--- config.mk ---
export PLATFORM = ihp-sg13g2
export DESIGN_NAME = mem_req_ctrl_flat
export DESIGN_NICKNAME = d
export VERILOG_FILES = /design/src/rtl/mem_req_ctrl_pkg.sv /design/src/rtl/mem_req_ctrl_if.sv /design/src/rtl/mem_req_ctrl.sv /design/src/flat_wrapper.sv
export SDC_FILE = /design/constraint.sdc
export NUM_CORES = 1
export LEC_CHECK = 0
export ABC_AREA = 0
export BUFFER_PORTS_ARGS = -buffer_cell sg13g2_buf_2
export CORE_AREA = 20 20 151 154
export CTS_CLUSTER_SIZE = 6
export DETAILED_ROUTE_END_ITERATION = 16
export DIE_AREA = 0 0 171 174
export PLACE_DENSITY = 0.88
export SYNTH_ARGS = -nofsm -noshare
export SYNTH_HDL_FRONTEND = slang
export SYNTH_SLANG_ARGS = --single-unit
--- constraint.sdc ---
create_clock -name clk -period 1.7 [get_ports clk]
set_input_delay 0.085 -clock clk [delete_from_list [all_inputs] [get_ports clk]]
set_output_delay 0.085 -clock clk [all_outputs]
set_load 0.05 [all_outputs]
--- src/rtl/mem_req_ctrl_pkg.sv ---
// Shared types for the MEM-stage data-memory request controller:
// FSM state encoding and the access-size codes used by the load/store formatter.
package mem_ctrl_pkg;

  typedef enum logic [2:0] {
    ST_IDLE       = 3'd0,
    ST_REQ        = 3'd1,
    ST_WAIT       = 3'd2,
    ST_DONE       = 3'd3,
    ST_DRAIN_REQ  = 3'd4,
    ST_DRAIN_WAIT = 3'd5
  } state_e;

  localparam logic [1:0] SIZE_BYTE = 2'd0;
  localparam logic [1:0] SIZE_HALF = 2'd1;
  localparam logic [1:0] SIZE_WORD = 2'd2;

  // Drain states finish a cancelled transaction whose result is thrown away.
  function automatic logic is_drain(state_e s);
    return (s == ST_DRAIN_REQ) || (s == ST_DRAIN_WAIT);
  endfunction

endpackage

--- src/rtl/mem_req_ctrl_if.sv ---
// SRAM-like data bus with req/addr_ok/data_ok handshake.
// master = the controller issuing requests, slave = the memory side.
interface mem_req_ctrl_if;

  logic        data_req;
  logic        data_wr;
  logic [1:0]  data_size;
  logic [31:0] data_addr;
  logic [3:0]  data_wstrb;
  logic [31:0] data_wdata;
  logic        data_addr_ok;
  logic        data_data_ok;
  logic [31:0] data_rdata;

  modport master (
    output data_req, data_wr, data_size, data_addr, data_wstrb, data_wdata,
    input  data_addr_ok, data_data_ok, data_rdata
  );

  modport slave (
    input  data_req, data_wr, data_size, data_addr, data_wstrb, data_wdata,
    output data_addr_ok, data_data_ok, data_rdata
  );

endinterface

--- src/rtl/mem_req_ctrl.sv ---
// MEM-stage data-memory sequencer: issues one bus transaction per memory
// instruction, stalls the pipeline until it completes, and drains flushed ones.
module mem_req_ctrl
  import mem_ctrl_pkg::*;
(
  input  logic          clk,
  input  logic          rst,
  input  logic          mem_valid,
  input  logic          mem_wr,
  input  logic [1:0]    mem_size,
  input  logic [31:0]   mem_addr,
  input  logic [3:0]    mem_wstrb,
  input  logic [31:0]   mem_wdata,
  input  logic          mem_ade,
  input  logic          flush,
  output logic          stall,
  output logic          mem_done,
  output logic [31:0]   mem_rdata,
  mem_req_ctrl_if.master bus
);

  state_e      r_state;
  logic        r_req;
  logic        r_wr;
  logic [1:0]  r_size;
  logic [31:0] r_addr;
  logic [3:0]  r_wstrb;
  logic [31:0] r_wdata;
  logic        r_mem_done;
  logic [31:0] r_mem_rdata;

  logic        w_accept;

  assign w_accept = mem_valid & ~mem_ade & ~flush;

  // A new instruction arriving during a drain must wait for the bus to free up.
  assign stall = (w_accept && (r_state != ST_DONE)) ||
                 (mem_valid && is_drain(r_state));

  assign mem_done       = r_mem_done;
  assign mem_rdata      = r_mem_rdata;
  assign bus.data_req   = r_req;
  assign bus.data_wr    = r_wr;
  assign bus.data_size  = r_size;
  assign bus.data_addr  = r_addr;
  assign bus.data_wstrb = r_wstrb;
  assign bus.data_wdata = r_wdata;

  // NOTE: sequential state uses non-blocking assignments only, so every
  // register samples the pre-edge values regardless of statement order.
  always_ff @(posedge clk) begin
    if (rst) begin
      r_state     <= ST_IDLE;
      r_req       <= 1'b0;
      r_wr        <= 1'b0;
      r_size      <= 2'd0;
      r_addr      <= 32'd0;
      r_wstrb     <= 4'd0;
      r_wdata     <= 32'd0;
      r_mem_done  <= 1'b0;
      r_mem_rdata <= 32'd0;
    end else begin
      r_mem_done <= 1'b0;
      case (r_state)
        ST_IDLE: begin
          if (w_accept) begin
            r_wr    <= mem_wr;
            r_size  <= mem_size;
            r_addr  <= mem_addr;
            r_wstrb <= mem_wr ? mem_wstrb : 4'd0;
            r_wdata <= mem_wdata;
            r_req   <= 1'b1;
            r_state <= ST_REQ;
          end
        end
        ST_REQ: begin
          // A raised request is never withdrawn; a flush only redirects to a drain.
          if (bus.data_addr_ok) begin
            r_req   <= 1'b0;
            r_state <= flush ? ST_DRAIN_WAIT : ST_WAIT;
          end else if (flush) begin
            r_state <= ST_DRAIN_REQ;
          end
        end
        ST_WAIT: begin
          if (flush) begin
            r_state <= bus.data_data_ok ? ST_IDLE : ST_DRAIN_WAIT;
          end else if (bus.data_data_ok) begin
            r_mem_rdata <= bus.data_rdata;
            r_mem_done  <= 1'b1;
            r_state     <= ST_DONE;
          end
        end
        ST_DONE: begin
          r_state <= ST_IDLE;
        end
        ST_DRAIN_REQ: begin
          if (bus.data_addr_ok) begin
            r_req   <= 1'b0;
            r_state <= ST_DRAIN_WAIT;
          end
        end
        ST_DRAIN_WAIT: begin
          if (bus.data_data_ok) r_state <= ST_IDLE;
        end
        default: begin
          r_state <= ST_IDLE;
        end
      endcase
    end
  end

endmodule

--- src/flat_wrapper.sv ---
// flat-port wrapper written by rule: the top's interface ports become plain ports
module mem_req_ctrl_flat import mem_ctrl_pkg::*;
  (clk, rst, mem_valid, mem_wr, mem_size, mem_addr, mem_wstrb, mem_wdata, mem_ade, flush, stall, mem_done, mem_rdata, bus_data_req, bus_data_wr, bus_data_size, bus_data_addr, bus_data_wstrb, bus_data_wdata, bus_data_addr_ok, bus_data_data_ok, bus_data_rdata);
  mem_req_ctrl_if bus_i ();
  input  logic clk;
  input  logic rst;
  input  logic mem_valid;
  input  logic mem_wr;
  input  logic [1:0] mem_size;
  input  logic [31:0] mem_addr;
  input  logic [3:0] mem_wstrb;
  input  logic [31:0] mem_wdata;
  input  logic mem_ade;
  input  logic flush;
  output logic stall;
  output logic mem_done;
  output logic [31:0] mem_rdata;
  output wire logic [$bits(bus_i.data_req)-1:0] bus_data_req;
  output wire logic [$bits(bus_i.data_wr)-1:0] bus_data_wr;
  output wire logic [$bits(bus_i.data_size)-1:0] bus_data_size;
  output wire logic [$bits(bus_i.data_addr)-1:0] bus_data_addr;
  output wire logic [$bits(bus_i.data_wstrb)-1:0] bus_data_wstrb;
  output wire logic [$bits(bus_i.data_wdata)-1:0] bus_data_wdata;
  input wire logic [$bits(bus_i.data_addr_ok)-1:0] bus_data_addr_ok;
  input wire logic [$bits(bus_i.data_data_ok)-1:0] bus_data_data_ok;
  input wire logic [$bits(bus_i.data_rdata)-1:0] bus_data_rdata;
  assign bus_data_req = bus_i.data_req;
  assign bus_data_wr = bus_i.data_wr;
  assign bus_data_size = bus_i.data_size;
  assign bus_data_addr = bus_i.data_addr;
  assign bus_data_wstrb = bus_i.data_wstrb;
  assign bus_data_wdata = bus_i.data_wdata;
  assign bus_i.data_addr_ok = bus_data_addr_ok;
  assign bus_i.data_data_ok = bus_data_data_ok;
  assign bus_i.data_rdata = bus_data_rdata;
  mem_req_ctrl u_core (.clk(clk), .rst(rst), .mem_valid(mem_valid), .mem_wr(mem_wr), .mem_size(mem_size), .mem_addr(mem_addr), .mem_wstrb(mem_wstrb), .mem_wdata(mem_wdata), .mem_ade(mem_ade), .flush(flush), .stall(stall), .mem_done(mem_done), .mem_rdata(mem_rdata), .bus(bus_i));
endmodule
Word level (Yosys, flattened, before mapping)
Cells that the tools add are included.
{"block": "totals", "elab_cells": 52, "register_bits": 108, "input_bits": 110}
{"block": "op_classes", "n_reduce_logical": 12, "mux": 15, "n_bitwise": 5, "n_eq_ne": 11}
{"op": "$mux W3", "count": 9}
{"op": "$pmux W3 S5", "count": 1}
{"op": "$eq A3 B3 Y1 const B", "count": 2}
{"op": "$ne A3 B3 Y1 const B", "count": 2}
{"op": "$reduce_and A3 Y1", "count": 2}
{"op": "$reduce_and A5 Y1", "count": 1}
{"op": "$mux W4", "count": 1}
{"op": "$ne A2 B1 Y1 const B", "count": 2}
{"op": "$ne A2 B2 Y1 const B", "count": 2}
{"op": "$eq A3 B1 Y1 const B", "count": 1}
{"op": "$eq A3 B2 Y1 const B", "count": 1}
{"op": "$logic_not A3 Y1", "count": 1}
{"op": "$mux W1", "count": 3}
{"op": "$ne A3 B2 Y1 const B", "count": 1}
{"op": "$not A1 Y1", "count": 3}
{"op": "$reduce_or A3 Y1", "count": 1}
{"op": "$and A1 B1 Y1", "count": 2}
{"op": "$logic_and A1 B1 Y1", "count": 2}
{"op": "$logic_or A1 B1 Y1", "count": 2}
{"op": "$pmux W1 S2", "count": 1}
{"op": "$reduce_and A2 Y1", "count": 1}
{"op": "$reduce_bool A2 Y1", "count": 1}
{"op": "$reduce_or A2 Y1", "count": 1}

Depth between registers and ports, before layout
Gate-level depths: netlist of run 1.
{"block": "depth", "depth_word": 5, "depth_mapped": 8, "ltp_nobuf": 5}

Worst setup path after synthesis of run 1
Ideal clock, no wire load.
{"block": "synth_timing", "path_type": "reg2reg", "from": "register u_core.r_state[0]", "to": "register u_core.r_mem_rdata[12], in the netlist u_core.mem_rdata[12]", "slack_ns": 0.704, "stages_incl_launch_ff": 9, "t_required_ns": 1.568, "arrival_ns": 0.863, "period_less_slack_ns": 0.996, "path_buffers": 3, "setup_time_ns": 0.132, "cell_sequence": "dfrbpq_1 -> buf_16 -> nor2_2 -> nand3b_1 -> or2_1 -> buf_4 -> buf_8 -> nand2_1 -> a21oi_2"}
{"block": "synth_between", "elab_chain_cells": 2}
{"element": "start: declaration", "line": "mem_req_ctrl.sv:22", "source": "state_e r_state;"}
{"element": "start signal: assignment", "line": "mem_req_ctrl.sv:80", "source": "r_state <= flush ? ST_DRAIN_WAIT : ST_WAIT;"}
{"element": "start signal: assignment", "line": "mem_req_ctrl.sv:87", "source": "r_state <= bus.data_data_ok ? ST_IDLE : ST_DRAIN_WAIT;"}
{"element": "$eq A3 B2 Y1", "line": "mem_req_ctrl.sv:64", "source": "case (r_state)"}
{"element": "$reduce_and A3 Y1 (no source line)"}
{"element": "end signal: assignment", "line": "mem_req_ctrl.sv:89", "source": "r_mem_rdata <= bus.data_rdata;"}
{"element": "end: declaration", "line": "mem_req_ctrl.sv:30", "source": "logic [31:0] r_mem_rdata;"}
No other way between the ends.
A chain may end at the register's enable or synchronous reset.

Final worst setup path of run 1
{"block": "layout_timing", "from": "input port flush", "to": "register u_core.r_wstrb[0], in the netlist u_core.bus.data_wstrb[0]"}
{"block": "layout_between", "elab_chain_cells": 3}
{"element": "start: declaration", "line": "flat_wrapper.sv:14", "source": "input logic flush;"}
{"element": "$not A1 Y1", "line": "mem_req_ctrl.sv:34", "source": "assign w_accept = mem_valid & ~mem_ade & ~flush;"}
{"element": "$and A1 B1 Y1", "line": "mem_req_ctrl.sv:34"}
{"element": "$reduce_and A2 Y1 (no source line)"}
{"element": "end signal: assignment", "line": "mem_req_ctrl.sv:70", "source": "r_wstrb <= mem_wr ? mem_wstrb : 4'd0;"}
{"element": "end: declaration", "line": "mem_req_ctrl.sv:27", "source": "logic [3:0] r_wstrb;"}
No other way between the ends.

==> reports/qor.txt, run 1 <==
Final Max Slew Viols: 0
Critical Path Sink: u_core.bus.data_wstrb[0]$_SDFFE_PP0P_
synth unique cells: 28
Hold WS: 0.0840 ns
sequential element share of the synthesized area: 58.7%
die area: 29800 sq um
Inserted Clock Buffers: 17
worst slew pin tran: 0.254 ns
CP arrival: 1.86 ns
IO Pins: 216
total negative slack: 0 ns
port buffer count: 215
final setup fails: 0
Filler Cell Count: 564
Crit path required time: 1.91 ns
FF+latch count, synth: 108
Post-Syn Area: 9020 sq um
DR vias: 5500
Reg2Reg Setup Slack: 0.08 ns
max_slew headroom: 89.9%
vias per cell: 5.62
initial antenna violation count: 0
Final Critical Period: 1.64 ns
initial DRC count: 460
Avg Synthesized Cell Area: 17.9 sq um
Synth-to-Final Area Change: 53.9%
Setup WS pre-CTS: 0.227 ns
Critical Path Start: flush
PD cells: 432 nW/um^2
post-synth top area share: 58.7%
Hold Crit Class: in2reg
Reg-to-Reg End: u_core.bus.data_wstrb[0]$_SDFFE_PP0P_
fin crit share: 96.7%
failing checks: max-fanout violations
most common cell after layout, fill and taps aside: buf_2
post-DP HPWL: 18300 um
Metal3 wire len: 11400 um
gr ovfl total: 0
Root Driver: buf_4
worst skew pair latency: 0.34 ns
CP max FO: 8
largest net degree at the start of global routing: 17
Crit Path Category: in2reg
R2R cell count: 7
final setup margin: 0.0568 ns
Crit. End Element: register
synth top area cells: dfrbpq_1 59%, nand2_1 14%, a21oi_1 8.0%
final net count: 1086
Leak: 0.308 uW
CTS tree: done
Metal4 WL: 2270 um
max-fanout violation count: 1
Initial Util: 53.7%
GRT Overall Usage: 12.9%
ant diodes: 0
Peak VDD IR: 0.0160 V
aggregate routed wire length: 28800 um
chip width: 171 um
max cap viols: 0
multi-input logic area: 3140 sq um
core area: 16800 sq um
drt pass-1 iters: 4
vias in the first global route: 5413
first-pass GRT wire length: 42600 um
Warnings, synthesis: 1
H-tree levels: 4
RSZ-0062 raised after global routing: no
Metal2 wire length: 15200 um
Final Skew: 0.0133 ns
routability cong.: 0.572
Critical R2R Launch: u_core.r_state[2]$_SDFFE_PP0P_
Fin. Hold Viols: 0
Max clock buf depth: 2
register area: 5290 sq um
Clock transition at path regs: 0.04 ns
most frequent cells in the layout: 220 x buf_2, 177 x nand2_1, 113 x dlygate4sd3_1, 108 x dfrbpq_1, 108 x tiehi
Clock Sinks: 108
height of the chip: 174 um
Post-route DRC: 0
Max Clk Rate: 0.609 GHz
share of cells above drive strength 1: 31.1%
Post-Syn Instances: 503
ANT nets after route: 0
# rows: 34
TAP cells: 0
DR WL/cell: 29.5 um
kind of start point of the critical path: primary input
largest area contributor in the netlist: dfrbpq_1
status: finished with violations
-- how the worst min path moves through the flow --
stage,from,endpoint,cells past startpoint
3_3_place_gp,bus_data_rdata[4],u_core.mem_rdata[4]$_SDFFE_PP0P_,3
2_1_floorplan,flush,u_core.r_state[1]$_SDFFE_PP0P_,1
6_report,bus_data_data_ok,u_core.r_state[2]$_SDFFE_PP0P_,4
5_1_grt,mem_valid,u_core.bus.data_addr[24]$_SDFFE_PP0P_,4
4_1_cts,bus_data_data_ok,u_core.r_state[2]$_SDFFE_PP0P_,4
3_5_place_dp,bus_data_rdata[7],u_core.mem_rdata[7]$_SDFFE_PP0P_,3
-- cell type report --
type,count,area share [%]
clock inverters,4,0.157
clock buffers,17,2.82
multi-input cells,354,22.6
tie cells,108,5.65
inverters,3,0.118
repair buffers,384,30.5
flip-flops and latches,108,38.1
-- registers in the layout, summed over array words and instances, names as in the netlist --
signal and flops:
u_core.mem_done 1, u_core.bus.data_req 1, u_core.bus.data_wr 1, u_core.r_state 3
u_core.bus.data_addr 32, u_core.mem_rdata 32, u_core.bus.data_wdata 32, u_core.bus.data_wstrb 4
u_core.bus.data_size 2
-- synth_stat cells (all sizes together) --
| library cell | instances |
|---|---|
| a22oi | 2 |
| nor2 | 7 |
| a221oi | 1 |
| or3 | 2 |
| a21oi | 110 |
| nor2b | 5 |
| nand2 | 207 |
| o21ai | 6 |
| inv | 3 |
| tiehi | 1 |
| and3 | 1 |
| nor4 | 1 |
| nand2b | 2 |
| or2 | 2 |
| xnor2 | 1 |
| buf | 37 |
| nand3b | 1 |
| a21o | 1 |
| dfrbpq | 108 |
| nand3 | 5 |
-- logic make-up (layout without fill, tap and decap cells) --
family                 count (synthesis)  after routing  synth area share (%)
XOR/XNOR                               1              1                 0.161
flip-flops                           108            108                  58.7
AND/OR/NAND/NOR                      233            233                  20.7
other                                  1            108                0.0805
AO/OA/AOI/OAI                        120            120                  14.0
buffers and inverters                 40            408                  6.40
-- metal layers --
layer	up-vias	share of wire, %	track usage, %
Metal4	4	7.9	1.54
Metal3	327	39	17.4
Metal2	2605	53	34.7
Metal5	-	0.066	0
Metal1	2564	-	-
-- what timing repair did --
item,CTS,global route
hold buffers,113,0
setup buffers,0,2
endpoints found under the hold margin,104,0
gates resized for setup,0,2
endpoints found under the setup margin,0,4
-- critical path, stage by stage --
cell and delay [ns]:
dlygate4sd3_1 0.38, buf_2 0.12, nor2_1 0.18, and3_2 0.27, buf_1 0.20, nand3_1 0.14
dlygate4sd3_1 0.41, a21oi_1 0.08
-- power by group --
group / switching (uW) / internal, uW / total (uW)
logic: 576 / 405 / 981
registers: 56.7 / 3600 / 3660
clock network: 639 / 718 / 1360
-- through the flow --
step                utilization [%]  power, uW  instances  cell area, sq um
detailed placement             69.1       4460        842             11600
CTS                            82.6       5940        976             13900
global route                   82.7       6170        978             13900
global placement               69.1       4420        841             11600
finish                         82.7       6000        978             13900
floorplan                         -       4250        610              9790
No activity file was read; power rests on OpenSTA's default activity.
==> inputs of run 2 (changes only) <==
Settings changed: ABC_AREA 0 to 1, CORE_AREA 20 20 151 154 to 20 20 148 151, DIE_AREA 0 0 171 174 to 0 0 168 171, PLACE_DENSITY 0.88 to 0.87.
Clock period 1.7 ns to 2 ns, I/O delays scaled along.
==> run 2 against run 1 <==
Largest power group unchanged. Critical path type is now reg2reg. Total power is 9.0% lower. Synthesized area fell by 6.4%. Clock skew is 0.0052 ns lower. Cell area fell by 4.2%. The run still ends with max-fanout violations unresolved. Combinational power grew 8%. Final cell count decreased by 1.7%. Routed wire length fell by 0.61%. Global-route usage about the same. Via count decreased by 0.96%. Sequential share of layout area grew 1.7 points. Setup slack gained 0.48 ns. First-iteration DRC count rose by 14%.
==> reports/qor.txt, run 2 <==
routability cong.: 0.605 (was 0.572)
most common cell after layout, fill and taps aside: buf_2 (unchanged)
Metal4 WL: 2280 um (was 2270 um)
worst-path cell chain: nor3_2 -> nand2_2 -> buf_1 -> buf_1 -> buf_1 -> o21ai_1 -> a21oi_1 (was dlygate4sd3_1 -> buf_2 -> nor2_1 -> and3_2 -> buf_1 -> nand3_1 -> dlygate4sd3_1 -> a21oi_1)
PostCTS Resize Cnt: 0 (unchanged)
max-fanout violation count: 1 (unchanged)
# rows: 33 (was 34)
Final Skew: 0.00810 ns (was 0.0133 ns)
total negative slack: 0 ns (unchanged)
core area: 15900 sq um (was 16800 sq um)
IO Pins: 216 (unchanged)
Max Clk Rate: 0.682 GHz
DR vias: 5447 (was 5500)
final net count: 1069 (was 1086)
CP max FO: 8 (unchanged)
Clock transition at path regs: 0.04 ns (about the same)
Warnings, synthesis: 1 (unchanged)
Final Max Slew Viols: 0 (unchanged)
sequential element share of the synthesized area: 62.7% (was 58.7%)
vias in the first global route: 5073 (was 5413)
internal power: 4150 uW (was 4730 uW)
Synth top cells by count: 108 x dfrbpq_1, 104 x inv_1, 104 x o21ai_1 (was 177 x nand2_1, 108 x dfrbpq_1, 80 x a21oi_1)
TAP cells: 0 (unchanged)
ANT nets after route: 0 (unchanged)
max_slew headroom: 88.0% (was 89.9%)
dpl cells: 839 (was 842)
kind of start point of the critical path: register (was primary input)
worst slew pin tran: 0.302 ns (was 0.254 ns)
port buffer count: 215 (unchanged)
CTS tree: done (unchanged)
Psw: 1310 uW (was 1270 uW)
ant diodes: 0 (unchanged)
Post-CTS Setup Repair Bufs: 0 (unchanged)
RSZ-0062 raised after global routing: no (unchanged)
H-tree levels: 4 (unchanged)
hold_buf cts: 100 (was 113)
Fin. Hold Viols: 0 (unchanged)
Metal2 wire length: 14900 um (was 15200 um)
CP arrival: 1.68 ns (was 1.86 ns)
initial antenna violation count: 0 (unchanged)
worst skew pair latency: 0.34 ns (about the same)
Clock Power Share: 21.1% (was 22.6%)
synth top area cells: dfrbpq_1 63%, o21ai_1 11%, a21oi_1 11% (was dfrbpq_1 59%, nand2_1 14%, a21oi_1 8.0%)
Crit Path Category: reg2reg (was in2reg)
ys flop type: dfrbpq_1 (unchanged)
Hold WS: 0.0260 ns (was 0.0840 ns)
Synth-to-Final Area Change: 57.7% (was 53.9%)
Hold Crit Class: in2reg (unchanged)
Crit. End Element: register (unchanged)
critical path's slowest cell: dfrbpq_1 (was dlygate4sd3_1)
Post-Syn Instances: 500 (was 503)
GRT Overall Usage: 12.9% (about the same)
Comb power frac: 19.4% (was 16.4%)
Clock Sinks: 108 (unchanged)
initial DRC count: 524 (was 460)
PD cells: 410 nW/um^2 (was 432 nW/um^2)
Final Critical Period: 1.47 ns
first-pass GRT wire length: 40500 um (was 42600 um)
FF+latch count, synth: 108 (unchanged)
largest net degree at the start of global routing: 17 (unchanged)
switching share of power: 23.9% (was 21.2%)
most frequent cell after synthesis: dfrbpq_1 (was nand2_1)
final setup fails: 0 (unchanged)
final non-filler cell total: 961 (was 978)
synth unique cells: 18 (was 28)
Sequential Power Share: 59.5% (was 61.0%)
Critical Path Max Stage Delay: 0.25 ns (was 0.41 ns)
DR WL/cell: 29.8 um (was 29.5 um)
vias per cell: 5.67 (was 5.62)
cell family with most CP delay: buffers and inverters (unchanged)
CP most frequent cell: buf_1 (was dlygate4sd3_1)
largest area contributor in the netlist: dfrbpq_1 (unchanged)
Inserted Clock Buffers: 17 (unchanged)
Avg Synthesized Cell Area: 16.9 sq um (was 17.9 sq um)
Root Driver: buf_4 (unchanged)
post-DP HPWL: 17900 um (was 18300 um)
failing checks: max-fanout violations (unchanged)
status: finished with violations (unchanged)
Post-Syn Area: 8440 sq um (was 9020 sq um)
die area: 28700 sq um (was 29800 sq um)
Worst Path Buf+Inv: 3 (was 4)
height of the chip: 171 um (was 174 um)
Initial Util: 53.0% (was 53.7%)
aggregate routed wire length: 28700 um (was 28800 um)
post-synth top area share: 62.7% (was 58.7%)
drt pass-1 iters: 4 (unchanged)
share of cells above drive strength 1: 24.9% (was 31.1%)
Peak VDD IR: 0.00845 V (was 0.0160 V)
most frequent cells in the layout: 215 x buf_2, 108 x inv_1, 108 x dfrbpq_1, 108 x tiehi, 104 x o21ai_1 (was 220 x buf_2, 177 x nand2_1, 113 x dlygate4sd3_1, 108 x dfrbpq_1, 108 x tiehi)
Metal3 wire len: 11500 um (was 11400 um)
Max clock buf depth: 2 (unchanged)
chip width: 168 um (was 171 um)
fin crit share: 73.3%
max cap viols: 0 (unchanged)
gr ovfl total: 0 (unchanged)
Leak: 0.292 uW (was 0.308 uW)
Crit path required time: 2.22 ns (was 1.91 ns)
Post-route DRC: 0 (unchanged)
run 2: final cells by class:
cell class	instances	area, sq um
Multi-Input combinational cell	252	2270
Clock buffer	17	392
Timing Repair Buffer	366	3960
Fill cell	528	2620
Inverter	106	581
Tie cell	108	784
Sequential cell	108	5290
Clock inverter	4	21.8
run 2: cells by family (layout without fill, tap and decap cells):
family / count (synthesis) / in the layout / synth area share [%]
other cells: 1 / 108 / 0.0860
buf+inv: 139 / 493 / 10.3
compound gates: 211 / 211 / 22.8
simple gates: 41 / 41 / 4.15
flops: 108 / 108 / 62.7
run 2: path summary, 6_finish.rpt:
path | start | endpoint | slack [ns] | cells after the start
worst max-delay path | u_core.r_state[2]$_SDFFE_PP0P_ | u_core.bus.data_wdata[17]$_SDFFE_PP0P_ | 0.53 | 7
worst min-delay path | mem_addr[6] | u_core.bus.data_addr[6]$_SDFFE_PP0P_ | 0.03 | 3
worst max register to register | u_core.r_state[2]$_SDFFE_PP0P_ | u_core.bus.data_wdata[17]$_SDFFE_PP0P_ | 0.53 | 7
worst min register to register | u_core.bus.data_addr[7]$_SDFFE_PP0P_ | u_core.bus.data_addr[7]$_SDFFE_PP0P_ | 0.29 | 2
run 2: per-stage QoR:
stage | instance area (sq um) | worst slack, ns | utilization [%] | total power [uW]
detailed placement | 11200 | 0.601 | 70.6 | 4140
global route | 13300 | 0.424 | 83.5 | 5610
floorplan | 9210 | 1.09 | - | 3840
finish | 13300 | 0.534 | 83.5 | 5460
global placement | 11200 | 0.720 | 70.6 | 4100
CTS | 13300 | 0.598 | 83.4 | 5380
run 2: power by group through the flow:
| stage | registers (uW) | logic, uW | clock network, uW |
|---|---|---|---|
| after floorplan | 3500 | 335 | 0 |
| after global routing | 3250 | 1130 | 1230 |
| after detailed placement | 3270 | 876 | 0 |
| final | 3250 | 1060 | 1150 |
| after global placement | 3260 | 846 | 0 |
| after CTS | 3230 | 1000 | 1150 |
run 2: worst min-delay path: cells and delay by family:
kind                   cells  cell delay, ns
AOI/OAI and AO/OA          2            0.16
buffers and inverters      1            0.06
run 2: metal layers:
layer	GRT usage (%)	share of wire, %
Metal4	0.598	7.9
Metal3	17.3	40
Metal2	36.4	52
Metal5	0	0.042
==> inputs of run 3 (changes only) <==
Settings changed: ABC_AREA 1 to 0, CORE_AREA 20 20 148 151 to 20 20 163 166, DIE_AREA 0 0 168 171 to 0 0 183 186, PLACE_DENSITY 0.87 to 0.78.
Clock period 2 ns to 1.3 ns, I/O delays scaled along.
==> run 3 against run 2 <==
The run still ends with max-fanout violations unresolved. Setup slack got worse by 0.43 ns. Register-to-register slack got worse by 0.43 ns. Routed wire length fell by 3.6%. Combinational power rose by 21%. First-iteration DRC count fell by 40%. Total power rose by 63%. Hold slack improved by 0.051 ns. Clock-buffer cell count did not move. Sequential power rose by 48%. Utilization fell by 12 points.
==> reports/qor.txt, run 3 (synthesis gave the netlist of run 1 again) <==
# rows: 37 (was 33)
most common cell after layout, fill and taps aside: buf_2 (unchanged)
Setup WS pre-CTS: 0.0956 ns (was 0.601 ns)
failing checks: max-fanout violations (unchanged)
worst-path cell chain: buf_1 -> buf_1 -> nor2b_1 -> a221oi_1 -> nand2b_1 -> or3_1 -> a21oi_1 (was nor3_2 -> nand2_2 -> buf_1 -> buf_1 -> buf_1 -> o21ai_1 -> a21oi_1)
share of cells above drive strength 1: 32.5% (was 24.9%)
final setup margin: 0.106 ns (was 0.534 ns)
CP arrival: 1.35 ns (was 1.68 ns)
max cap viols: 0 (unchanged)
first-pass GRT wire length: 41000 um (was 40500 um)
DR WL/cell: 28.4 um (was 29.8 um)
Leak: 0.489 uW (was 0.292 uW)
Crit. End Element: register (unchanged)
Post-CTS Setup Repair Bufs: 0 (unchanged)
final core utilization: 71.5% (was 83.5%)
final net count: 1082 (was 1069)
height of the chip: 186 um (was 171 um)
core area: 19900 sq um (was 15900 sq um)
DR vias: 5089 (was 5447)
Clock Sinks: 108 (unchanged)
internal power: 7120 uW (was 4150 uW)
Final Skew: 0.00398 ns (was 0.00810 ns)
post-DP HPWL: 18900 um (was 17900 um)
CP max FO: 6 (was 8)
kind of start point of the critical path: register (unchanged)
Hold Crit Class: in2reg (unchanged)
aggregate routed wire length: 27600 um (was 28700 um)
Initial Util: 45.2% (was 53.0%)
PD cells: 622 nW/um^2 (was 410 nW/um^2)
most frequent cells in the layout: 223 x buf_2, 177 x nand2_1, 108 x dfrbpq_1, 108 x tiehi, 106 x dlygate4sd3_1 (was 215 x buf_2, 108 x inv_1, 108 x dfrbpq_1, 108 x tiehi, 104 x o21ai_1)
Reg2Reg Setup Slack: 0.11 ns (was 0.53 ns)
cell family with most CP delay: simple AND/OR/NAND/NOR gates (was buffers and inverters)
Crit path required time: 1.46 ns (was 2.22 ns)
total power draw: 8870 uW (was 5460 uW)
Psw: 1750 uW (was 1310 uW)
Final Critical Period: 1.19 ns (was 1.47 ns)
GRT Overall Usage: 10.9% (was 12.9%)
Hold WS: 0.0767 ns (was 0.0260 ns)
Max clock buf depth: 2 (unchanged)
worst skew pair latency: 0.29 ns (was 0.34 ns)
max_slew headroom: 90.2% (was 88.0%)
IO Pins: 216 (unchanged)
gr ovfl total: 0 (unchanged)
chip width: 183 um (was 168 um)
Inserted Clock Buffers: 17 (unchanged)
TAP cells: 0 (unchanged)
Sequential Power Share: 54.1% (was 59.5%)
Clock Power Share: 31.5% (was 21.1%)
Crit Path Category: reg2reg (unchanged)
ANT nets after route: 0 (unchanged)
Comb power frac: 14.4% (was 19.4%)
status: finished with violations (unchanged)
Peak VDD IR: 0.0100 V (was 0.00845 V)
Root Driver: buf_8 (was buf_4)
Clock transition at path regs: 0.03 ns (was 0.04 ns)
Post-route DRC: 0 (unchanged)
worst slew pin tran: 0.247 ns (was 0.302 ns)
ant diodes: 0 (unchanged)
Critical Path Max Stage Delay: 0.20 ns (was 0.25 ns)
switching share of power: 19.8% (was 23.9%)
Worst Path Buf+Inv: 2 (was 3)
Fin. Hold Viols: 0 (unchanged)
Max Clk Rate: 0.838 GHz (was 0.682 GHz)
initial DRC count: 312 (was 524)
initial antenna violation count: 0 (unchanged)
largest net degree at the start of global routing: 17 (unchanged)
max-fanout violation count: 1 (unchanged)
total negative slack: 0 ns (unchanged)
CP most frequent cell: buf_1 (unchanged)
die area: 34000 sq um (was 28700 sq um)
critical path's slowest cell: dfrbpq_1 (unchanged)
routability cong.: 0.614 (was 0.605)
CTS tree: done (unchanged)
fin crit share: 91.8% (was 73.3%)
drt pass-1 iters: 4 (unchanged)
H-tree levels: 4 (unchanged)
Final Max Slew Viols: 0 (unchanged)
vias per cell: 5.22 (was 5.67)
vias in the first global route: 5279 (was 5073)
port buffer count: 215 (unchanged)
final setup fails: 0 (unchanged)
RSZ-0062 raised after global routing: no (unchanged)
Synth-to-Final Area Change: 58.1% (was 57.7%)
==> run 3: changes by cell type in the layout (fill, tap and decap cells not counted), sizes merged, moves of 2 or more <==
cell,previous run,this run
nor2,12,7
o21ai,104,6
a21oi,103,110
a22oi,4,2
or2,0,2
nand2,16,207
dlygate4sd3,101,106
or3,0,2
nor2b,2,5
nor3,3,0
inv,110,7
buf,282,291
==> run 3: path summary, 6_finish.rpt <==
check                           depth (start not counted)                              startpoint                                      to
worst max register to register                          7          u_core.r_state[0]$_SDFFE_PP0P_          u_core.r_state[2]$_SDFFE_PP0P_
worst max-delay path                                    7          u_core.r_state[0]$_SDFFE_PP0P_          u_core.r_state[2]$_SDFFE_PP0P_
worst min-delay path                                    4                        bus_data_data_ok          u_core.r_state[0]$_SDFFE_PP0P_
worst min register to register                          2  u_core.bus.data_wdata[25]$_SDFFE_PP0P_  u_core.bus.data_wdata[25]$_SDFFE_PP0P_
==> run 3: power by group through the flow <==
stage | registers (uW) | logic (uW) | clock network (uW)
2_1_floorplan | 5050 | 501 | 0
5_1_grt | 4800 | 1370 | 2960
4_1_cts | 4790 | 1230 | 2840
6_report | 4800 | 1280 | 2800
3_5_place_dp | 4830 | 1030 | 0
3_3_place_gp | 4820 | 1010 | 0
==> run 3: worst reg2reg max path, delay by kind of cell, from the launching register on <==
family	cells	stage delay (ns)
AND/OR/NAND/NOR	3	0.41
buffers and inverters	2	0.29
flip-flops	1	0.20
AO/OA/AOI/OAI	2	0.17
==> run 3: per-stage QoR <==
stage          instances  area [sq um]
3_3_place_gp         847         11700
3_5_place_dp         847         11700
5_1_grt              974         14300
2_1_floorplan        610          9790
6_report             974         14300
4_1_cts              974         14200
==> run 3: metal layers <==
metal	GRT usage, %	wire length, um
Metal2	28.5	14700
Metal3	15.7	11700
Metal4	0.941	1280
Metal5	0	0
==> run 3: area by class of cell <==
type                    instances  area [sq um]
clock buffers                  17           749
repair buffers                380          4240
clock inverters                 4          21.8
inverters                       3          16.3
multi-input cells             354          3150
tie cells                     108           784
flip-flops and latches        108          5290
fillers                       815          5680
==> run 3: timing repair <==
action                                  4_1_cts  5_1_grt
gates resized for setup                       0        5
endpoints found under the setup margin        0       58
endpoints found under the hold margin       104        0
hold buffers                                106        0
